The PDK used here is ASAP7 with modified .lib files: the timing, capacitance and power values were changed, while the .lef, .gds and wire RC files are unchanged. All results below are for the modified .lib, and differ from what the original PDK gives.

[config.mk]
export PLATFORM = asap7
export DESIGN_NAME = cronometro_contador
export DESIGN_NICKNAME = d
export VERILOG_FILES = /design/src/rtl/cronometro_contador.sv
export SDC_FILE = /design/constraint.sdc
export NUM_CORES = 1
export LEC_CHECK = 0
export BUFFER_PORTS_ARGS = -buffer_cell BUFx2_ASAP7_75t_R
export CAP_MARGIN = 20
export CELL_PAD_IN_SITES_DETAIL_PLACEMENT = 0
export CELL_PAD_IN_SITES_GLOBAL_PLACEMENT = 1
export CORE_MARGIN = 3
export CORE_UTILIZATION = 30
export CORNER = TC
export CTS_BUF_LIST = BUFx8_ASAP7_75t_R
export DETAILED_ROUTE_END_ITERATION = 12
export GPL_TIMING_DRIVEN = 1
export PLACE_DENSITY = 0.61
export SYNTH_ARGS = -nofsm -noshare
export SYNTH_HDL_FRONTEND = slang
export SYNTH_SLANG_ARGS = --single-unit
export TC_NLDM_LIB_FILES = /design/modified/asap7sc7p5t_AO_RVT_TT_nldm_211120.lib /design/modified/asap7sc7p5t_INVBUF_RVT_TT_nldm_220122.lib /design/modified/asap7sc7p5t_OA_RVT_TT_nldm_211120.lib /design/modified/asap7sc7p5t_SIMPLE_RVT_TT_nldm_211120.lib /design/modified/asap7sc7p5t_SEQ_RVT_TT_nldm_220123.lib
export TNS_END_PERCENT = 5
[constraint.sdc]
# times in ps, capacitances in fF
create_clock -name clk -period 1055 [get_ports clk]
set_input_delay 211 -clock clk [delete_from_list [all_inputs] [get_ports clk]]
set_output_delay 211 -clock clk [all_outputs]
set_load 3 [all_outputs]
[src/rtl/cronometro_contador.sv]
// Stopwatch time base: divides clk into 0.1 s ticks and counts tenths (0-9) and seconds (0..SEG_MAX) in binary.
// Define CRONOMETRO_VOLTA_EN to add the btn_volta lap-hold feature.
module cronometro_contador #(
    parameter int unsigned DIV_DECIMO = 5000000,
    parameter int unsigned SEG_MAX    = 999
) (
    input  logic       clk,
    input  logic       reset,
    input  logic       btn_inicia_para,
    input  logic       btn_zera,
`ifdef CRONOMETRO_VOLTA_EN
    input  logic       btn_volta,
`endif
    output logic [9:0] cont_seg,
    output logic [3:0] cont_dec,
    output logic       rodando,
    output logic       estouro
);
    localparam int unsigned SW = 10;
    localparam int unsigned DW = 4;
    localparam int unsigned PW = (DIV_DECIMO > 1) ? $clog2(DIV_DECIMO) : 1;

    typedef enum logic {
        PARADO   = 1'b0,
        CONTANDO = 1'b1
    } state_t;

    state_t        state_q, state_d;
    logic [PW-1:0] presc_q, presc_d;
    logic [SW-1:0] seg_q, seg_d, out_seg_d;
    logic [DW-1:0] dec_q, dec_d, out_dec_d;
    logic          ip_q, z_q;
    logic          pulso_ip, pulso_z, tick, wrap;

`ifdef CRONOMETRO_VOLTA_EN
    logic          volta_q, pulso_volta;
    logic          hold_q, hold_d;
    logic [SW-1:0] snap_seg_q, snap_seg_d;
    logic [DW-1:0] snap_dec_q, snap_dec_d;
`endif

    // Next-state, prescaler and counter logic
    always_comb begin
        state_d   = state_q;
        presc_d   = presc_q;
        seg_d     = seg_q;
        dec_d     = dec_q;
        wrap      = 1'b0;
        pulso_ip  = btn_inicia_para & ~ip_q;
        pulso_z   = btn_zera & ~z_q;
        tick      = (state_q == CONTANDO) && (presc_q == PW'(DIV_DECIMO - 1));

        if (pulso_ip) begin
            if (state_q == PARADO) state_d = CONTANDO;
            else                   state_d = PARADO;
        end

        // Prescaler holds in PARADO so a pause keeps the partial tenth
        if (state_q == CONTANDO) begin
            if (tick) presc_d = '0;
            else      presc_d = presc_q + PW'(1);
        end

        if (tick) begin
            if (dec_q == DW'(9)) begin
                dec_d = '0;
                if (seg_q == SW'(SEG_MAX)) begin
                    seg_d = '0;
                    wrap  = 1'b1;
                end else begin
                    seg_d = seg_q + SW'(1);
                end
            end else begin
                dec_d = dec_q + DW'(1);
            end
        end

        // Clear discards any tick in the same cycle
        if (pulso_z) begin
            seg_d   = '0;
            dec_d   = '0;
            presc_d = '0;
            wrap    = 1'b0;
        end

`ifdef CRONOMETRO_VOLTA_EN
        pulso_volta = btn_volta & ~volta_q;
        hold_d      = hold_q;
        snap_seg_d  = snap_seg_q;
        snap_dec_d  = snap_dec_q;
        if (pulso_volta) begin
            hold_d = ~hold_q;
            if (!hold_q) begin
                snap_seg_d = seg_q;
                snap_dec_d = dec_q;
            end
        end
        if (pulso_z) hold_d = 1'b0;
        out_seg_d = hold_d ? snap_seg_d : seg_d;
        out_dec_d = hold_d ? snap_dec_d : dec_d;
`else
        out_seg_d = seg_d;
        out_dec_d = dec_d;
`endif
    end

    // State, counters, edge-detect and output registers
    always_ff @(posedge clk) begin
        if (reset) begin
            state_q  <= PARADO;
            presc_q  <= '0;
            seg_q    <= '0;
            dec_q    <= '0;
            ip_q     <= 1'b0;
            z_q      <= 1'b0;
            cont_seg <= '0;
            cont_dec <= '0;
            rodando  <= 1'b0;
            estouro  <= 1'b0;
        end else begin
            state_q  <= state_d;
            presc_q  <= presc_d;
            seg_q    <= seg_d;
            dec_q    <= dec_d;
            ip_q     <= btn_inicia_para;
            z_q      <= btn_zera;
            cont_seg <= out_seg_d;
            cont_dec <= out_dec_d;
            rodando  <= (state_d == CONTANDO);
            estouro  <= wrap;
        end
    end

`ifdef CRONOMETRO_VOLTA_EN
    // Lap-hold flag and snapshot of the displayed counts
    always_ff @(posedge clk) begin
        if (reset) begin
            volta_q    <= 1'b0;
            hold_q     <= 1'b0;
            snap_seg_q <= '0;
            snap_dec_q <= '0;
        end else begin
            volta_q    <= btn_volta;
            hold_q     <= hold_d;
            snap_seg_q <= snap_seg_d;
            snap_dec_q <= snap_dec_d;
        end
    end
`endif

endmodule

[asap7_excerpts/config.mk]
# Excerpt of asap7/config.mk
# The design's config.mk overrides what is set with ?=.
export DONT_USE_CELLS          = *x1p*_ASAP7* *xp*_ASAP7*
export DONT_USE_CELLS          += SDF* ICG*
export IO_PLACER_H             ?= M4
export IO_PLACER_V             ?= M5
export PLACE_DENSITY ?= 0.60
export MIN_ROUTING_LAYER       ?= M2
export MIN_CLK_ROUTING_LAYER   ?= M4
export MAX_ROUTING_LAYER       ?= M7
[asap7_excerpts/tech.lef]
# Excerpt of asap7/lef/asap7_tech_1x_201209.lef
LAYER M2
  TYPE ROUTING ;
  DIRECTION HORIZONTAL ;
  WIDTH 0.018 ;
  PITCH 0.045 0.036 ;
END M2
LAYER M3
  TYPE ROUTING ;
  DIRECTION VERTICAL ;
  PITCH 0.036 ;
  WIDTH 0.018 ;
END M3
LAYER M4
  TYPE ROUTING ;
  DIRECTION HORIZONTAL ;
  PITCH 0.048 ;
  WIDTH 0.024 ;
END M4
LAYER M5
  TYPE ROUTING ;
  DIRECTION VERTICAL ;
  PITCH 0.048 ;
  WIDTH 0.024 ;
END M5
LAYER M6
  TYPE ROUTING ;
  DIRECTION HORIZONTAL ;
  PITCH 0.064 ;
  WIDTH 0.032 ;
END M6
LAYER M7
  TYPE ROUTING ;
  DIRECTION VERTICAL ;
  PITCH 0.064 ;
  WIDTH 0.032 ;
  TYPE ROUTING ;
  DIRECTION VERTICAL ;
END M7
# Excerpt of asap7/lef/asap7sc7p5t_28_R_1x_220121a.lef
SITE asap7sc7p5t
  CLASS CORE ;
  SIZE 0.054 BY 0.270 ;
END asap7sc7p5t
[asap7_excerpts/setRC.tcl]
# Excerpt of asap7/setRC.tcl
# Resistance in kohm and capacitance in fF, per um of wire. Final timing uses extracted values instead.
set_layer_rc -layer M2 -resistance 4.62311E-02 -capacitance 1.84542E-01
set_layer_rc -layer M3 -resistance 3.63251E-02 -capacitance 1.53955E-01
set_layer_rc -layer M4 -resistance 2.03083E-02 -capacitance 1.89434E-01
set_layer_rc -layer M5 -resistance 1.93005E-02 -capacitance 1.71593E-01
set_layer_rc -layer M6 -resistance 1.18619E-02 -capacitance 1.76146E-01
set_layer_rc -layer M7 -resistance 1.25311E-02 -capacitance 1.47030E-01
set_wire_rc -signal -resistance 3.23151E-02 -capacitance 1.73323E-01
set_wire_rc -clock -resistance 5.13971E-02 -capacitance 1.44549E-01
[asap7_excerpts/modified/cells.lib]
/* modified .lib (not the original values) */
/* Excerpt of the modified library that the flow read. It holds, for a selection of cell families,
   the type with the most instances after synthesis of the first run. It also covers part of the
   worst setup path after layout of the first run. Some of that path's arcs have their delay table,
   with only the index points near the path's slews and loads. Further tables are examples, with
   their first few index points only. Units and nominal conditions, the same in each file, are given
   once. Other cells, attributes and tables are omitted. */
/* /design/modified/asap7sc7p5t_AO_RVT_TT_nldm_211120.lib (modified) */
library (asap7sc7p5t_AO_RVT_TT_nldm_211120) {
  delay_model : table_lookup;
  capacitive_load_unit (1,ff);
  leakage_power_unit : "1pW";
  time_unit : "1ps";
  voltage_unit : "1V";
  nom_voltage : 0.7;
  lu_table_template (delay_template_7x7_x1) {
    variable_1 : input_net_transition;
    variable_2 : total_output_net_capacitance;
  }
  cell (AOI21x1_ASAP7_75t_R) {
    area : 0.11664;
    leakage_power () {
      value : 79.9842;
    }
    pin (Y) {
      direction : output;
      function : "(!A1 * !B) + (!A2 * !B)";
      max_capacitance : 23.04;
      timing () {
        related_pin : "A1";
        timing_sense : negative_unate;
        timing_type : combinational;
        cell_rise (delay_template_7x7_x1) {
          index_1 ("5, 10");
          index_2 ("0.36, 0.72, 1.44");
          values ( \
            "7.89503, 9.3715, 12.2085", \
            "9.10013, 10.5626, 13.4166" \
          );
        }
      }
    }
    pin (A1) {
      direction : input;
      capacitance : 1.62428;
    }
    pin (A2) {
      direction : input;
      capacitance : 1.4064;
    }
    pin (B) {
      direction : input;
      capacitance : 1.65618;
    }
  }
}
/* /design/modified/asap7sc7p5t_INVBUF_RVT_TT_nldm_220122.lib (modified) */
library (asap7sc7p5t_INVBUF_RVT_TT_nldm_211120) {
  lu_table_template (delay_template_7x7_x1) {
    variable_1 : input_net_transition;
    variable_2 : total_output_net_capacitance;
  }
  cell (BUFx2_ASAP7_75t_R) {
    area : 0.0729;
    leakage_power () {
      value : 103.684;
    }
    pin (Y) {
      direction : output;
      function : "A";
      max_capacitance : 92.16;
      timing () {
        related_pin : "A";
        timing_sense : positive_unate;
        timing_type : combinational;
        cell_rise (delay_template_7x7_x1) {
          index_1 ("5, 10, 20");
          index_2 ("1.44, 2.88");
          values ( \
            "15.2538, 18.2403", \
            "16.855, 19.7787", \
            "19.7649, 22.7083" \
          );
        }
      }
    }
    pin (A) {
      direction : input;
      capacitance : 0.657163;
    }
  }
  cell (INVx1_ASAP7_75t_R) {
    area : 0.04374;
    leakage_power () {
      value : 65.4833;
    }
    pin (Y) {
      direction : output;
      function : "!A";
      max_capacitance : 46.08;
      timing () {
        related_pin : "A";
        timing_sense : negative_unate;
        timing_type : combinational;
        cell_rise (delay_template_7x7_x1) {
          index_1 ("5, 10");
          index_2 ("0.72, 1.44");
          values ( \
            "7.04529, 10.0381", \
            "8.87335, 11.8482" \
          );
        }
      }
    }
    pin (A) {
      direction : input;
      capacitance : 0.68812;
    }
  }
}
/* /design/modified/asap7sc7p5t_OA_RVT_TT_nldm_211120.lib (modified) */
library (asap7sc7p5t_OA_RVT_TT_nldm_211120) {
  lu_table_template (delay_template_7x7_x1) {
    variable_1 : input_net_transition;
    variable_2 : total_output_net_capacitance;
  }
  cell (OAI21x1_ASAP7_75t_R) {
    area : 0.11664;
    leakage_power () {
      value : 106.465;
    }
    pin (Y) {
      direction : output;
      function : "(!A1 * !A2) + (!B)";
      max_capacitance : 46.08;
      timing () {
        related_pin : "A1";
        timing_sense : negative_unate;
        timing_type : combinational;
        cell_rise (delay_template_7x7_x1) {
          index_1 ("5, 10, 20");
          index_2 ("0.72, 1.44, 2.88");
          values ( \
            "10.3316, 13.1814, 18.8372", \
            "11.8486, 14.727, 20.4185", \
            "14.9952, 18.023, 23.7343" \
          );
        }
      }
    }
    pin (A1) {
      direction : input;
      capacitance : 1.20139;
    }
    pin (A2) {
      direction : input;
      capacitance : 1.0287;
    }
    pin (B) {
      direction : input;
      capacitance : 1.35075;
    }
  }
}
/* /design/modified/asap7sc7p5t_SIMPLE_RVT_TT_nldm_211120.lib (modified) */
library (asap7sc7p5t_SIMPLE_RVT_TT_nldm_211120) {
  lu_table_template (delay_template_7x7_x1) {
    variable_1 : input_net_transition;
    variable_2 : total_output_net_capacitance;
  }
  power_lut_template (power_template_7x7_x1) {
    variable_1 : input_transition_time;
    variable_2 : total_output_net_capacitance;
  }
  cell (AND3x1_ASAP7_75t_R) {
    area : 0.08748;
    leakage_power () {
      value : 76.5776;
    }
    pin (Y) {
      direction : output;
      function : "(A * B * C)";
      max_capacitance : 46.08;
      timing () {
        related_pin : "A";
        timing_sense : positive_unate;
        timing_type : combinational;
        cell_rise (delay_template_7x7_x1) {
          index_1 ("5, 10, 20");
          index_2 ("0.72, 1.44");
          values ( \
            "29.5693, 34.6756", \
            "31.3187, 36.4887", \
            "35.1879, 40.2093" \
          );
        }
      }
      internal_power () {
        related_pin : "C";
        rise_power (power_template_7x7_x1) {
          index_1 ("5, 10, 20");
          index_2 ("0.72, 1.44, 2.88");
          values ( \
            "0.124033, 0.129444, 0.135259", \
            "0.119955, 0.125117, 0.130967", \
            "0.113941, 0.118625, 0.121531" \
          );
        }
      }
    }
    pin (A) {
      direction : input;
      capacitance : 0.660526;
    }
    pin (B) {
      direction : input;
      capacitance : 0.619377;
    }
    pin (C) {
      direction : input;
      capacitance : 0.618565;
    }
  }
  cell (NAND2x1_ASAP7_75t_R) {
    area : 0.08748;
    leakage_power () {
      value : 112.22;
    }
    pin (Y) {
      direction : output;
      function : "(!A) + (!B)";
      max_capacitance : 46.08;
      timing () {
        related_pin : "B";
        timing_sense : negative_unate;
        timing_type : combinational;
        cell_rise (delay_template_7x7_x1) {
          index_1 ("20, 40");
          index_2 ("0.72, 1.44");
          values ( \
            "15.3047, 19.2969", \
            "20.4423, 25.8891" \
          );
        }
      }
    }
    pin (A) {
      direction : input;
      capacitance : 1.01989;
    }
    pin (B) {
      direction : input;
      capacitance : 1.02004;
    }
  }
  cell (NOR2x1_ASAP7_75t_R) {
    area : 0.08748;
    leakage_power () {
      value : 65.6502;
    }
    pin (Y) {
      direction : output;
      function : "(!A * !B)";
      max_capacitance : 46.08;
      timing () {
        related_pin : "A";
        timing_sense : negative_unate;
        timing_type : combinational;
        cell_rise (delay_template_7x7_x1) {
          index_1 ("5, 10");
          index_2 ("0.72, 1.44, 2.88");
          values ( \
            "7.50189, 9.76969, 14.2373", \
            "8.71725, 11.003, 15.4938" \
          );
        }
      }
    }
    pin (A) {
      direction : input;
      capacitance : 0.981333;
    }
    pin (B) {
      direction : input;
      capacitance : 0.996836;
    }
  }
  cell (OR3x1_ASAP7_75t_R) {
    area : 0.08748;
    leakage_power () {
      value : 115.58;
    }
    pin (Y) {
      direction : output;
      function : "(A) + (B) + (C)";
      max_capacitance : 46.08;
      internal_power () {
        related_pin : "C";
        rise_power (power_template_7x7_x1) {
          index_1 ("5, 10");
          index_2 ("0.72, 1.44, 2.88");
          values ( \
            "0.0956324, 0.0996336, 0.103086", \
            "0.0921064, 0.0960333, 0.100112" \
          );
        }
      }
    }
    pin (A) {
      direction : input;
      capacitance : 0.816282;
    }
    pin (B) {
      direction : input;
      capacitance : 0.763226;
    }
    pin (C) {
      direction : input;
      capacitance : 0.76362;
    }
  }
  cell (OR3x2_ASAP7_75t_R) {
    area : 0.10206;
    pin (Y) {
      direction : output;
      function : "(A) + (B) + (C)";
      max_capacitance : 92.16;
      timing () {
        related_pin : "C";
        timing_sense : positive_unate;
        timing_type : combinational;
        cell_fall (delay_template_7x7_x1) {
          index_1 ("40, 80");
          index_2 ("2.88, 5.76");
          values ( \
            "67.4951, 77.1508", \
            "76.5275, 86.4948" \
          );
        }
      }
    }
    pin (A) {
      direction : input;
      capacitance : 0.816215;
    }
    pin (B) {
      direction : input;
      capacitance : 0.760535;
    }
    pin (C) {
      direction : input;
      capacitance : 0.801049;
    }
  }
  cell (OR4x2_ASAP7_75t_R) {
    area : 0.11664;
    pin (Y) {
      direction : output;
      function : "(A) + (B) + (C) + (D)";
      max_capacitance : 92.16;
      timing () {
        related_pin : "A";
        timing_sense : positive_unate;
        timing_type : combinational;
        cell_fall (delay_template_7x7_x1) {
          index_1 ("80, 160");
          index_2 ("2.88, 5.76");
          values ( \
            "94.54, 105.337", \
            "117.524, 128.606" \
          );
        }
      }
    }
    pin (A) {
      direction : input;
      capacitance : 0.820068;
    }
    pin (B) {
      direction : input;
      capacitance : 0.761176;
    }
    pin (C) {
      direction : input;
      capacitance : 0.756687;
    }
    pin (D) {
      direction : input;
      capacitance : 0.780718;
    }
  }
  cell (OR5x1_ASAP7_75t_R) {
    area : 0.11664;
    pin (Y) {
      direction : output;
      function : "(A) + (B) + (C) + (D) + (E)";
      max_capacitance : 46.08;
      timing () {
        related_pin : "E";
        timing_sense : positive_unate;
        timing_type : combinational;
        cell_fall (delay_template_7x7_x1) {
          index_1 ("40, 80, 160");
          index_2 ("0.72, 1.44");
          values ( \
            "75.4023, 82.0304", \
            "82.4792, 89.2299", \
            "91.5673, 98.6287" \
          );
        }
      }
    }
    pin (A) {
      direction : input;
      capacitance : 0.712992;
    }
    pin (B) {
      direction : input;
      capacitance : 0.64814;
    }
    pin (C) {
      direction : input;
      capacitance : 0.645848;
    }
    pin (D) {
      direction : input;
      capacitance : 0.646718;
    }
    pin (E) {
      direction : input;
      capacitance : 0.698203;
    }
  }
  cell (XOR2x2_ASAP7_75t_R) {
    area : 0.16038;
    leakage_power () {
      value : 191.436;
    }
    pin (Y) {
      direction : output;
      function : "(A * !B) + (!A * B)";
      max_capacitance : 92.16;
      timing () {
        related_pin : "A";
        timing_sense : positive_unate;
        timing_type : combinational;
        when : "!B";
        cell_rise (delay_template_7x7_x1) {
          index_1 ("5, 10");
          index_2 ("1.44, 2.88, 5.76");
          values ( \
            "17.47, 20.4328, 25.5106", \
            "18.3848, 21.3456, 26.4234" \
          );
        }
      }
    }
    pin (A) {
      direction : input;
      capacitance : 0.95767;
    }
    pin (B) {
      direction : input;
      capacitance : 1.01091;
    }
  }
}
/* /design/modified/asap7sc7p5t_SEQ_RVT_TT_nldm_220123.lib (modified) */
library (asap7sc7p5t_SEQ_RVT_TT_nldm_220123) {
  lu_table_template (delay_template_7x7) {
    variable_1 : input_net_transition;
    variable_2 : total_output_net_capacitance;
  }
  power_lut_template (passive_power_template_7x1) {
    variable_1 : input_transition_time;
  }
  cell (DFFHQNx1_ASAP7_75t_R) {
    area : 0.2916;
    leakage_power () {
      value : 229.737;
    }
    pin (QN) {
      direction : output;
      function : "IQN";
      max_capacitance : 46.08;
      timing () {
        related_pin : "CLK";
        timing_sense : non_unate;
        timing_type : rising_edge;
        cell_fall (delay_template_7x7) {
          index_1 ("5, 10, 20");
          index_2 ("5.76, 11.52");
          values ( \
            "95.6374, 123.284", \
            "97.9671, 125.607", \
            "102.355, 130.004" \
          );
        }
      }
    }
    pin (CLK) {
      direction : input;
      capacitance : 0.707357;
      internal_power () {
        when : "(!D * !QN)";
        fall_power (passive_power_template_7x1) {
          index_1 ("5, 10, 20");
          values ( \
            "0.608267, 0.604629, 0.598376" \
          );
        }
      }
    }
    pin (D) {
      direction : input;
      capacitance : 0.832645;
    }
    ff (IQN,IQNN) {
      clocked_on : "CLK";
      next_state : "!D";
    }
  }
}
(results with the modified .lib)
Cells and area after synthesis of the first run, for the excerpt's cell types.
Cells by type: DFFHQNx1 (count 41, area 11.956 sq um); AND3x1 (count 25, area 2.187 sq um); INVx1 (count 25, area 1.094 sq um); OR3x1 (count 21, area 1.837 sq um); NAND2x1 (count 15, area 1.312 sq um); OAI21x1 (count 14, area 1.633 sq um); OR5x1 (count 6, area 0.700 sq um); AOI21x1 (count 5, area 0.583 sq um); XOR2x2 (count 4, area 0.642 sq um); BUFx2 (count 4, area 0.292 sq um); OR4x2 (count 2, area 0.233 sq um); NOR2x1 (count 2, area 0.175 sq um); OR3x2 (count 1, area 0.102 sq um); types not in the excerpt (13) (count 51, area 5.424 sq um); all cells (count 216, area 28.169 sq um).

Cell delays on the worst setup path of the routed design of the first run. With extracted wires. A load is pins plus wire; the timer also models wire resistance, so a delay can differ from the table's value at that load.

Kind: reg-to-reg. Launch clock arrival: 45.7 ps.

Arc by arc: DFFHQNx1 (pins CLK->QN, edge in and out rise->fall, wire delay to the input 0.0 ps, input transition 18.7 ps, fanout 7, output load 7.28 fF, cell delay 108.7 ps, output arrival 154.4 ps); OR4x2 (pins A->Y, edge in and out fall->fall, wire delay to the input 0.8 ps, input transition 87.4 ps, fanout 6, output load 5.62 fF, cell delay 106.6 ps, output arrival 261.8 ps); OR3x2 (pins C->Y, edge in and out fall->fall, wire delay to the input 0.8 ps, input transition 49.8 ps, fanout 3, output load 3.32 fF, cell delay 71.1 ps, output arrival 333.7 ps); OR2x6 (pins B->Y, edge in and out fall->fall, wire delay to the input 0.1 ps, input transition 32.1 ps, fanout 8, output load 6.86 fF, cell delay 53.1 ps, output arrival 386.9 ps); OR5x1 (pins A->Y, edge in and out fall->fall, wire delay to the input 0.5 ps, input transition 25.1 ps, fanout 9, output load 8.58 fF, cell delay 108.4 ps, output arrival 495.8 ps); OR5x1 (pins E->Y, edge in and out fall->fall, wire delay to the input 1.3 ps, input transition 106.4 ps, fanout 1, output load 1.12 fF, cell delay 89.3 ps, output arrival 586.4 ps); NAND2x1 (pins B->Y, edge in and out fall->rise, wire delay to the input 0.1 ps, input transition 29.2 ps, fanout 1, output load 0.87 fF, cell delay 18.7 ps, output arrival 605.1 ps).

Arrival time: 605.2 ps. Required time: 1083.6 ps. Setup slack: 478.4 ps.

(results with the modified .lib)
==> summary.md, run 1 <==
| Metric | Value |
|---|---|
| Diodes inserted | 0 |
| Final Setup Violations | 0 |
| WL per Instance | between 1.5 and 2 um |
| Post-synthesis simple-gate area fraction | a little over a third |
| Critical Path RT | roughly 1100 ps |
| Largest family of logic cells by synthesized area | simple AND/OR/NAND/NOR gates |
| Crit Path Max Fanout | 9 |
| Slew headroom | 62.4% |
| Asr flop ratio synth | 0% |
| Routed length on M3 | roughly 230 um |
| YS warnings | 1 |
| Post-cts sizing count | 0 |
| Slowest stage delay, CP | about 110 ps |
| Synth area leaders | DFFHQNx1, AND3x1, OR3x1, OAI21x1, OR4x1 |
| Register area share after synthesis | between 40% and 50% |
| Reg-to-reg endpoint | seg_q[6] |
| Iteration-0 DRC Markers | 22 |
| Hold EP | presc_q[21] |
| Worst-case reg-to-reg path depth | 6 |
| Total CTS buffers | 5 |
| Dpl cells | 298 |
| Clk_skew | 3.10 ps |
| Maximum number of pins on one net before global-route repair | 18 |
| Rows | 34 |
| Launch point of the worst reg-to-reg path | state_q |
| M2 Routed Length | 233 um |
| Clk sink count | 41 |
| Initial core utilization | 31.9% |
| Leakage | 0.0276 uW |
| DRC Markers | 0 |
| CTS H-tree lvls | 2 |
| Critical-path top delay cell | DFFHQNx1 |
| Die W | 15.7 um |
| Total power draw | 93.2 uW |
| Post-synthesis adder-cell area fraction | 0% |
| Nets@finish | 241 |
| # IOs | 20 |
| Final setup margin | 478 ps |
| CTS tree | done |
| HPWL Detailed | 395 um |
| Critical path endpoint category | register |
| Main flop type after synthesis | DFFHQNx1 |
| Port buffer count | 19 |
| Gpl congestion | slightly above 0.5 |
| Tcrit/Tclk final | 54.7% |
| Via count | 1825 |
| Max Buffers Root-to-Sink | 2 |
| Outcome | complete, no violations |
| Cells after Synth | 216 |
| Worst R2R Setup Slack | 478 ps |
| VDD IR max | 0.790 mV |
| Share of layout cells above drive strength 1 | 28.2% |
| Buf+Inv Stages, Crit Path | 0 |
| Crit path DAT | 605 ps |
| Vias in the first global route | between 1500 and 2000 |
| Core area | 88.2 um^2 |
| TritonRoute pass-1 iters | 2 |
| GRT Total Usage | under 10% |
| Top cell by count, worst path | OR5x1 |
| CTS Root Cell | BUFx8 |
| Hold WC Path Type | reg2reg |
| Syn_area_per_cell | 0.130 um^2 |
| Cell area after synthesis | 28.2 um^2 |
| Max-cap violations | 0 |
| Xor/xnor share of the synthesized area | 3.99% |
| M4 routed WL | 37 um |
| Fin cells | ~310 |
| Vias/cell | 5.96 |
| Worst-Margin Slew | 120 ps |
| Complex-gate fraction of the synthesized area | a little under an eighth |
| Distinct cell type count after synthesis | 26 |
| Top delay family on crit path | simple AND/OR/NAND/NOR gates |
| Routed WL | 513 um |
| Dpl ws | approximately 480 ps |
| Hold Startpoint | presc_q[21] |
| Kind of critical path | reg2reg |
| Height of the die | 15.7 um |
| Top cell type's share of synthesized area | 42.4% |
| Dominant cell type by area after synthesis | DFFHQNx1 |
| Grt total ovfl | 0 |
| Synth-to-layout area growth | 14.6% |
| FILL cells | 460 |
| Post-layout min period | roughly 580 ps |
| Pwr dens | ~2900 nW/um^2 |
| Cts hold-fix bufs | 0 |
| Clock Latency Late Sink | 46 ps |
| Hold Path Stages | 1 |
| Syn_nets | 220 |
| Startpoint types | register |
| Postcts setup bufs | 0 |
| CP cell instances | OR4x2 -> OR3x2 -> OR2x6 -> OR5x1 -> OR5x1 -> NAND2x1 |
| Pins Over Slew Limit | 0 |
| Final hold slack | ~81 ps |
| Final Hold Vio Count | 0 |
| Die area | 246 um^2 |
| First-pass GRT wire length | 843 um |
| RSZ-0062 raised after global routing | no |
| Worst-path clk slew | 19 ps |
| Number of routed nets with antenna violations | 0 |
| Setup TNS | 0 ps |
| Max frequency | 1.73 GHz |
| #FFs+latches synth | 41 |
## how the worst max path moves through the flow
stage / endpoint / cells past startpoint / slack [ps] / from
floorplan: seg_q[6] / 7 / 553 / presc_q[0]
global placement: seg_q[6] / 6 / 482 / state_q
detailed placement: seg_q[6] / 6 / 476 / state_q
CTS: seg_q[6] / 6 / 479 / state_q
global route: seg_q[6] / 6 / 461 / state_q
finish: seg_q[6] / 6 / 478 / state_q
## sequential cells by signal, summed over array words and instances, names as in the netlist
name,count
presc_q,23
seg_q,10
dec_q,4
estouro,1
ip_q,1
state_q,1
z_q,1
## final cells by class
type                       count  area, um^2  share of cell area (%)
timing repair buffer          20        1.53                    4.74
inverter                      25        1.09                    3.39
sequential                    41        12.0                    37.0
clock buffer                   5       0.875                    2.71
clock inverter                 3       0.248                   0.768
tap                           68        1.98                    6.14
multi-input combinational    144        14.6                    45.2
## cell usage in the layout (no fill, tap or decap), drive strengths merged, types with 4 or more instances in the layout
| master | synthesis | final |
|---|---|---|
| DFFHQN | 41 | 41 |
| INV | 25 | 28 |
| AND3 | 25 | 25 |
| BUF | 6 | 25 |
| OR3 | 22 | 22 |
| OR4 | 16 | 16 |
| NAND2 | 15 | 15 |
| OAI21 | 14 | 14 |
| AND2 | 12 | 12 |
| OA21 | 8 | 8 |
| OR5 | 8 | 8 |
| OR2 | 7 | 7 |
| AOI21 | 5 | 5 |
| XOR2 | 4 | 4 |
## cells in the mapped netlist (3+ instances only)
library cell  count
AND2x2           12
AND3x1           25
AOI21x1           5
BUFx2             4
DFFHQNx1         41
INVx1            25
NAND2x1          15
OA21x2            8
OAI21x1          14
OR2x2             5
OR3x1            21
OR4x1            14
OR5x1             6
XNOR2x2           3
XOR2x2            4
## worst reg2reg max path: stages, from the launching register on
cell      delay, ps
DFFHQNx1        109
OR4x2           107
OR3x2            72
OR2x6            53
OR5x1           109
OR5x1            91
NAND2x1          19
## layer usage
layer / share of wire [%] / global-route usage (%)
M2: 45 / 6.02
M5: 2.9 / 0.904
M4: 7.2 / 1.32
M6: 0 / 0
M7: 0 / 0
M3: 44 / 4.63
## power breakdown
part           internal [uW]  leakage, uW  switching [uW]
Sequential              49.0      0.00899           0.479
Clock                   18.1      0.00127            22.5
Combinational           1.28       0.0173            1.78
Total                   68.4       0.0276            24.8
## through the flow
step	cell area, um^2	utilization, %
floorplan	28.2	-
global placement	31.0	35.1
detailed placement	31.2	35.3
CTS	32.3	36.6
global route	32.3	36.6
finish	32.3	36.6
## logic make-up (layout without fill, tap and decap cells)
kind of cell	count (synthesis)	in the layout
buffers and inverters	31	53
AO/OA/AOI/OAI	29	29
flip-flops	41	41
AND/OR/NAND/NOR	108	108
XOR/XNOR	7	7
(Power assumes the default switching activity.)
==> run 2: changes to the inputs <==
Settings changed: PLACE_DENSITY 0.61 to 0.63.
Clock period 1055 ps to 512 ps, I/O delays scaled along.
(results with the modified .lib)
==> summary.md, run 2 (synthesis gave the netlist of run 1 again) <==
| Metric | Value |
|---|---|
| CTS H-tree lvls | 2 (unchanged) |
| Final Instance Area | 33.1 um^2 (+2.6%) |
| Rows | 34 (unchanged) |
| Largest register by flop count | presc_q |
| Clock share of power | 42.7% (-0.9 points) |
| Routed WL | 533 um (+3.9%) |
| Final Setup Violations | 0 (unchanged) |
| Net Sw Frac | 25.8% (-0.81 points) |
| Diodes inserted | 0 (unchanged) |
| Postcts setup bufs | 0 (unchanged) |
| Share of layout cells above drive strength 1 | 31.3% (+3.2 points) |
| First-pass GRT wire length | 866 um (+2.7%) |
| Cts hold-fix bufs | 0 (unchanged) |
| Worst-Margin Slew | 85.8 ps (-34.6 ps) |
| Largest registers | presc_q: 23 flops, seg_q: 10 flops, dec_q: 4 flops |
| Post-cts sizing count | 0 (unchanged) |
| Post-layout min period | 477 ps (-99.3 ps) |
| Die W | 15.7 um (unchanged) |
| Slew headroom | 73.2% (+11 points) |
| # IOs | 20 (unchanged) |
| M2 Routed Length | 241 um (+3.4%) |
| Seq pwr share | 53.7% (+0.6 points) |
| Outcome | complete, no violations |
| Synth-to-layout area growth | 17.6% |
| Startpoint types | register |
| Leakage | 0.0291 uW (+5.4%) |
| HPWL Detailed | 418 um (+5.7%) |
| Max Buffers Root-to-Sink | 2 (unchanged) |
| Height of the die | 15.7 um (unchanged) |
| TritonRoute pass-1 iters | 2 (unchanged) |
| M4 routed WL | 28 um (-24%) |
| Critical Path RT | 539 ps (-545 ps) |
| Kind of critical path | reg2reg |
| Tcrit/Tclk final | 93.2% (+39 points) |
| Maximum number of pins on one net before global-route repair | 19 (+1) |
| Core area | 88.2 um^2 (unchanged) |
| Internal power | 140 uW (+110%) |
| Pwr dens | 5710 nW/um^2 (+98%) |
| Clock Latency Late Sink | 45 ps (about the same) |
| Setup TNS | 0 ps (unchanged) |
| Max reg flops | 23 (unchanged) |
| Iteration-0 DRC Markers | 27 (+23%) |
| Gpl congestion | 0.512 (about the same) |
| CTS Root Cell | BUFx8 |
| Clk_skew | 2.87 ps (-0.222 ps) |
| Number of routed nets with antenna violations | 0 (unchanged) |
| Max-cap violations | 0 (unchanged) |
| DRC Markers | 0 (unchanged) |
| Clk sink count | 41 (unchanged) |
| WL per Instance | 1.68 um (+0.29%) |
| Commonest non-fill, non-tap cell in the layout | DFFHQNx1 |
| GRT Total Usage | 2.69% (+0.056 points) |
| Max frequency | 2.10 GHz (+21%) |
| Critical path endpoint category | register |
| Nets@finish | 252 (+4.6%) |
| Routed length on M3 | 247 um (+9.3%) |
| P_sw | 48.8 uW (+97%) |
| Worst-path clk slew | 18 ps (about the same) |
| Port buffer count | 19 (unchanged) |
| RSZ-0062 raised after global routing | no |
| Placed cell area | 32.1 um^2 (+2.9%) |
| Grt total ovfl | 0 (unchanged) |
| Crit Path Max Fanout | 8 (-1) |
| Crit path DAT | 504 ps (-101 ps) |
| Vias in the first global route | 1771 (+0.63%) |
| Hold WC Path Type | in2reg |
| CTS tree | done |
| Via count | 1912 (+4.8%) |
| Vias/cell | 6.03 (+1.1%) |
| Final Hold Vio Count | 0 (unchanged) |
| Part of the power in combinational logic | 3.6% (+0.3 points) |
| Pins Over Slew Limit | 0 (unchanged) |
| Die area | 246 um^2 (unchanged) |
| Commonest cells after routing, fill and taps aside | DFFHQNx1, INVx1, AND3x1, OR3x1, BUFx2 |
| Initial core utilization | 31.9% (unchanged) |
| Total CTS buffers | 5 (unchanged) |
| VDD IR max | 1.82 mV (+130%) |
-- run 2: changes by cell type in the layout (fill, tap and decap cells not counted) --
cell	delta
BUFx3	+12
INVx2	+2
INVx4	-2
BUFx6f	-1
-- run 2: path summary, 6_finish.rpt --
path | from | endpoint | slack (ps) | depth (start not counted)
worst min register to register | presc_q[21] | presc_q[21] | 82 | 1
worst min-delay path | btn_inicia_para | ip_q | 81 | 2
worst max-delay path | presc_q[0] | seg_q[7] | 35 | 7
worst max register to register | presc_q[0] | seg_q[7] | 35 | 7
-- run 2: cell type report --
| cell class | instances | area (um^2) |
|---|---|---|
| Fill cell | 439 | 55.1 |
| Multi-Input combinational cell | 144 | 14.6 |
| Sequential cell | 41 | 12.0 |
| Timing Repair Buffer | 31 | 2.43 |
| Tap cell | 68 | 1.98 |
| Inverter | 25 | 1.09 |
| Clock buffer | 5 | 0.875 |
| Clock inverter | 3 | 0.190 |
-- run 2: metal layers --
layer	track usage [%]	part of all wire, %
M4	1.03	5.3
M7	0	0
M5	0.856	2.8
M2	6.06	45
M3	5.10	46
M6	0	0
-- run 2: stage by stage --
step / total power, uW / utilization [%] / hold WS [ps] / setup WS, ps / instances
after floorplan: 111 / - / 78.1 / 9.81 / 216
after global placement: 112 / 36.3 / 80.5 / 39.7 / 309
after detailed placement: 112 / 36.3 / 81.2 / 33.9 / 309
after CTS: 191 / 37.5 / 81.3 / 35.6 / 317
after global routing: 194 / 37.5 / 79.9 / 23.2 / 317
final: 189 / 37.5 / 81.4 / 34.7 / 317
-- run 2: critical path: stages, from the launching register on --
cell      delay (ps)
DFFHQNx1          91
OR4x2             81
OR3x2             65
OR2x6             53
OR5x1             68
BUFx3             31
OR3x1             51
AOI21x1           15
-- run 2: power groups by stage --
stage               logic (uW)  registers [uW]  clock network, uW
floorplan                 5.51             105                  0
global route              7.15             102               85.1
detailed placement        6.87             105                  0
global placement          6.92             105                  0
CTS                       6.90             102               82.0
finish                    6.79             102               80.8
==> run 3: changes to the inputs <==
Settings changed: PLACE_DENSITY 0.63 to 0.58, TNS_END_PERCENT 5 to 100.
(results with the modified .lib)
==> summary.md, run 3 (synthesis gave the netlist of run 1 again) <==
| Metric | Value |
|---|---|
| Outcome | complete, no violations |
| Total CTS buffers | 5 (unchanged) |
| Reg-to-reg endpoint | seg_q[7] |
| Setup TNS | 0 ps (unchanged) |
| Pwr dens | 5700 nW/um^2 (-0.28%) |
| CTS Root Cell | BUFx8 |
| Top Usage Layer GRT | M2 |
| Initial core utilization | 31.9% (unchanged) |
| Clock Latency Late Sink | 46 ps (about the same) |
| Clk_skew | 3.97 ps (+1.09 ps) |
| Diodes inserted | 0 (unchanged) |
| Fin util | 37.6% (+0.099 points) |
| Crit path DAT | 499 ps (-5 ps) |
| # IOs | 20 (unchanged) |
| Final Setup Violations | 0 (unchanged) |
| Crit Path Max Fanout | 8 (unchanged) |
| Worst-case reg-to-reg path depth | 7 (unchanged) |
| Kind of critical path | reg2reg |
| Grt total ovfl | 0 (unchanged) |
| RSZ-0062 raised after global routing | no |
| Vias/cell | 5.92 (-1.9%) |
| Total power draw | 189 uW (about the same) |
| Pins Over Slew Limit | 0 (unchanged) |
| Nets@finish | 253 (+0.40%) |
| Via count | 1881 (-1.6%) |
| Share of layout cells above drive strength 1 | 31.6% (+0.27 points) |
| HPWL Detailed | 431 um (+3.2%) |
| WL per Instance | 1.71 um (+1.9%) |
| Max frequency | 2.12 GHz (+1.1%) |
| Die W | 15.7 um (unchanged) |
| Rows | 34 (unchanged) |
| Worst-path clk slew | 21 ps (+2 ps) |
| Height of the die | 15.7 um (unchanged) |
| M3 Use GR | 4.90% (-0.20 points) |
| GRT Total Usage | 2.83% (+0.14 points) |
| CTS tree | done |
| Final Hold Vio Count | 0 (unchanged) |
| CTS H-tree lvls | 2 (unchanged) |
| GR M2 Demand/Resource | 6.67% (+0.61 points) |
| DRC Markers | 0 (unchanged) |
| Leakage | 0.0292 uW (+0.47%) |
| Commonest cells after routing, fill and taps aside | DFFHQNx1, INVx1, AND3x1, OR3x1, BUFx2 |
| Launch point of the worst reg-to-reg path | presc_q[1] |
| Worst-Margin Slew | 86.0 ps (+0.191 ps) |
| Port buffer count | 19 (unchanged) |
| Number of routed nets with antenna violations | 0 (unchanged) |
| Synth-to-layout area growth | 17.9% |
| Tcrit/Tclk final | 92.2% (-1.0 points) |
| Maximum number of pins on one net before global-route repair | 18 (-1) |
| Postcts setup bufs | 0 (unchanged) |
| Dpl ws | 42.4 ps (+8.47 ps) |
| Max-cap violations | 0 (unchanged) |
| Final setup margin | 39.9 ps (+5.17 ps) |
| Startpoint types | register |
| TritonRoute pass-1 iters | 2 (unchanged) |
| Post-layout min period | 472 ps (-5.17 ps) |
| Worst R2R Setup Slack | 40 ps (+5 ps) |
| Hold Path Stages | 1 (-1) |
| Worst Setup EP | seg_q[7] |
| Largest register by flop count | presc_q |
| First-pass GRT wire length | 906 um (+4.6%) |
| Core area | 88.2 um^2 (unchanged) |
| Slew headroom | 73.1% (about the same) |
| Max reg flops | 23 (unchanged) |
| Routed WL | 545 um (+2.3%) |
| Clk sink count | 41 (unchanged) |
| Post-cts sizing count | 0 (unchanged) |
| Gpl congestion | 0.516 (+0.74%) |
| Critical path endpoint category | register |
| Iteration-0 DRC Markers | 50 (+85%) |
| Hold WC Path Type | reg2reg |
| Largest registers | presc_q: 23 flops, seg_q: 10 flops, dec_q: 4 flops |
| VDD IR max | 1.54 mV (-16%) |
| Vias in the first global route | 1798 (+1.5%) |
| Critical Path Source | presc_q[1] |
| Die area | 246 um^2 (unchanged) |
| Max Buffers Root-to-Sink | 2 (unchanged) |
| Cts hold-fix bufs | 0 (unchanged) |
| Commonest non-fill, non-tap cell in the layout | DFFHQNx1 |
| GR Util M4 | 1.30% (+0.27 points) |
| Critical Path RT | 539 ps (about the same) |
==> run 3: cell type report <==
class	count	area [um^2]
Tap cell	68	1.98
Clock inverter	3	0.190
Fill cell	448	55.0
Timing Repair Buffer	32	2.52
Sequential cell	41	12.0
Multi-Input combinational cell	144	14.6
Clock buffer	5	0.875
Inverter	25	1.09
==> run 3: through the flow <==
step / hold WS (ps) / instances / area (um^2)
6_report: 80.2 / 318 / 33.2
4_1_cts: 80.7 / 318 / 33.2
2_1_floorplan: 78.1 / 216 / 28.2
5_1_grt: 79.6 / 318 / 33.2
3_5_place_dp: 80.7 / 310 / 32.1
3_3_place_gp: 81.3 / 310 / 32.1
==> run 3: routing by layer <==
layer	share of wire [%]	wire, um	up-vias
M1	-	-	816
M2	47	256	1002
M3	43	236	49
M4	6.8	37	14
M5	2.8	15	0
M6	0	0	0
M7	0	0	-
==> run 3: worst min-delay path by stage <==
stage,startpoint,endpoint,slack [ps]
2_1_floorplan,presc_q[21],presc_q[21],78
3_3_place_gp,presc_q[21],presc_q[21],81
3_5_place_dp,presc_q[21],presc_q[21],81
4_1_cts,btn_inicia_para,ip_q,81
5_1_grt,btn_inicia_para,ip_q,80
6_report,presc_q[21],presc_q[21],80
==> run 3: where the power goes <==
group,switching (uW),internal (uW)
registers,0.483,101
logic,4.24,2.85
clock network,44.0,36.7
==> run 3: worst max-delay path, stage by stage (launching register included) <==
cell and delay [ps]:
DFFHQNx1 88, OR4x2 80, OR3x2 65, OR2x6 53, OR5x1 69, BUFx3 31, OR3x1 51, AOI21x1 15
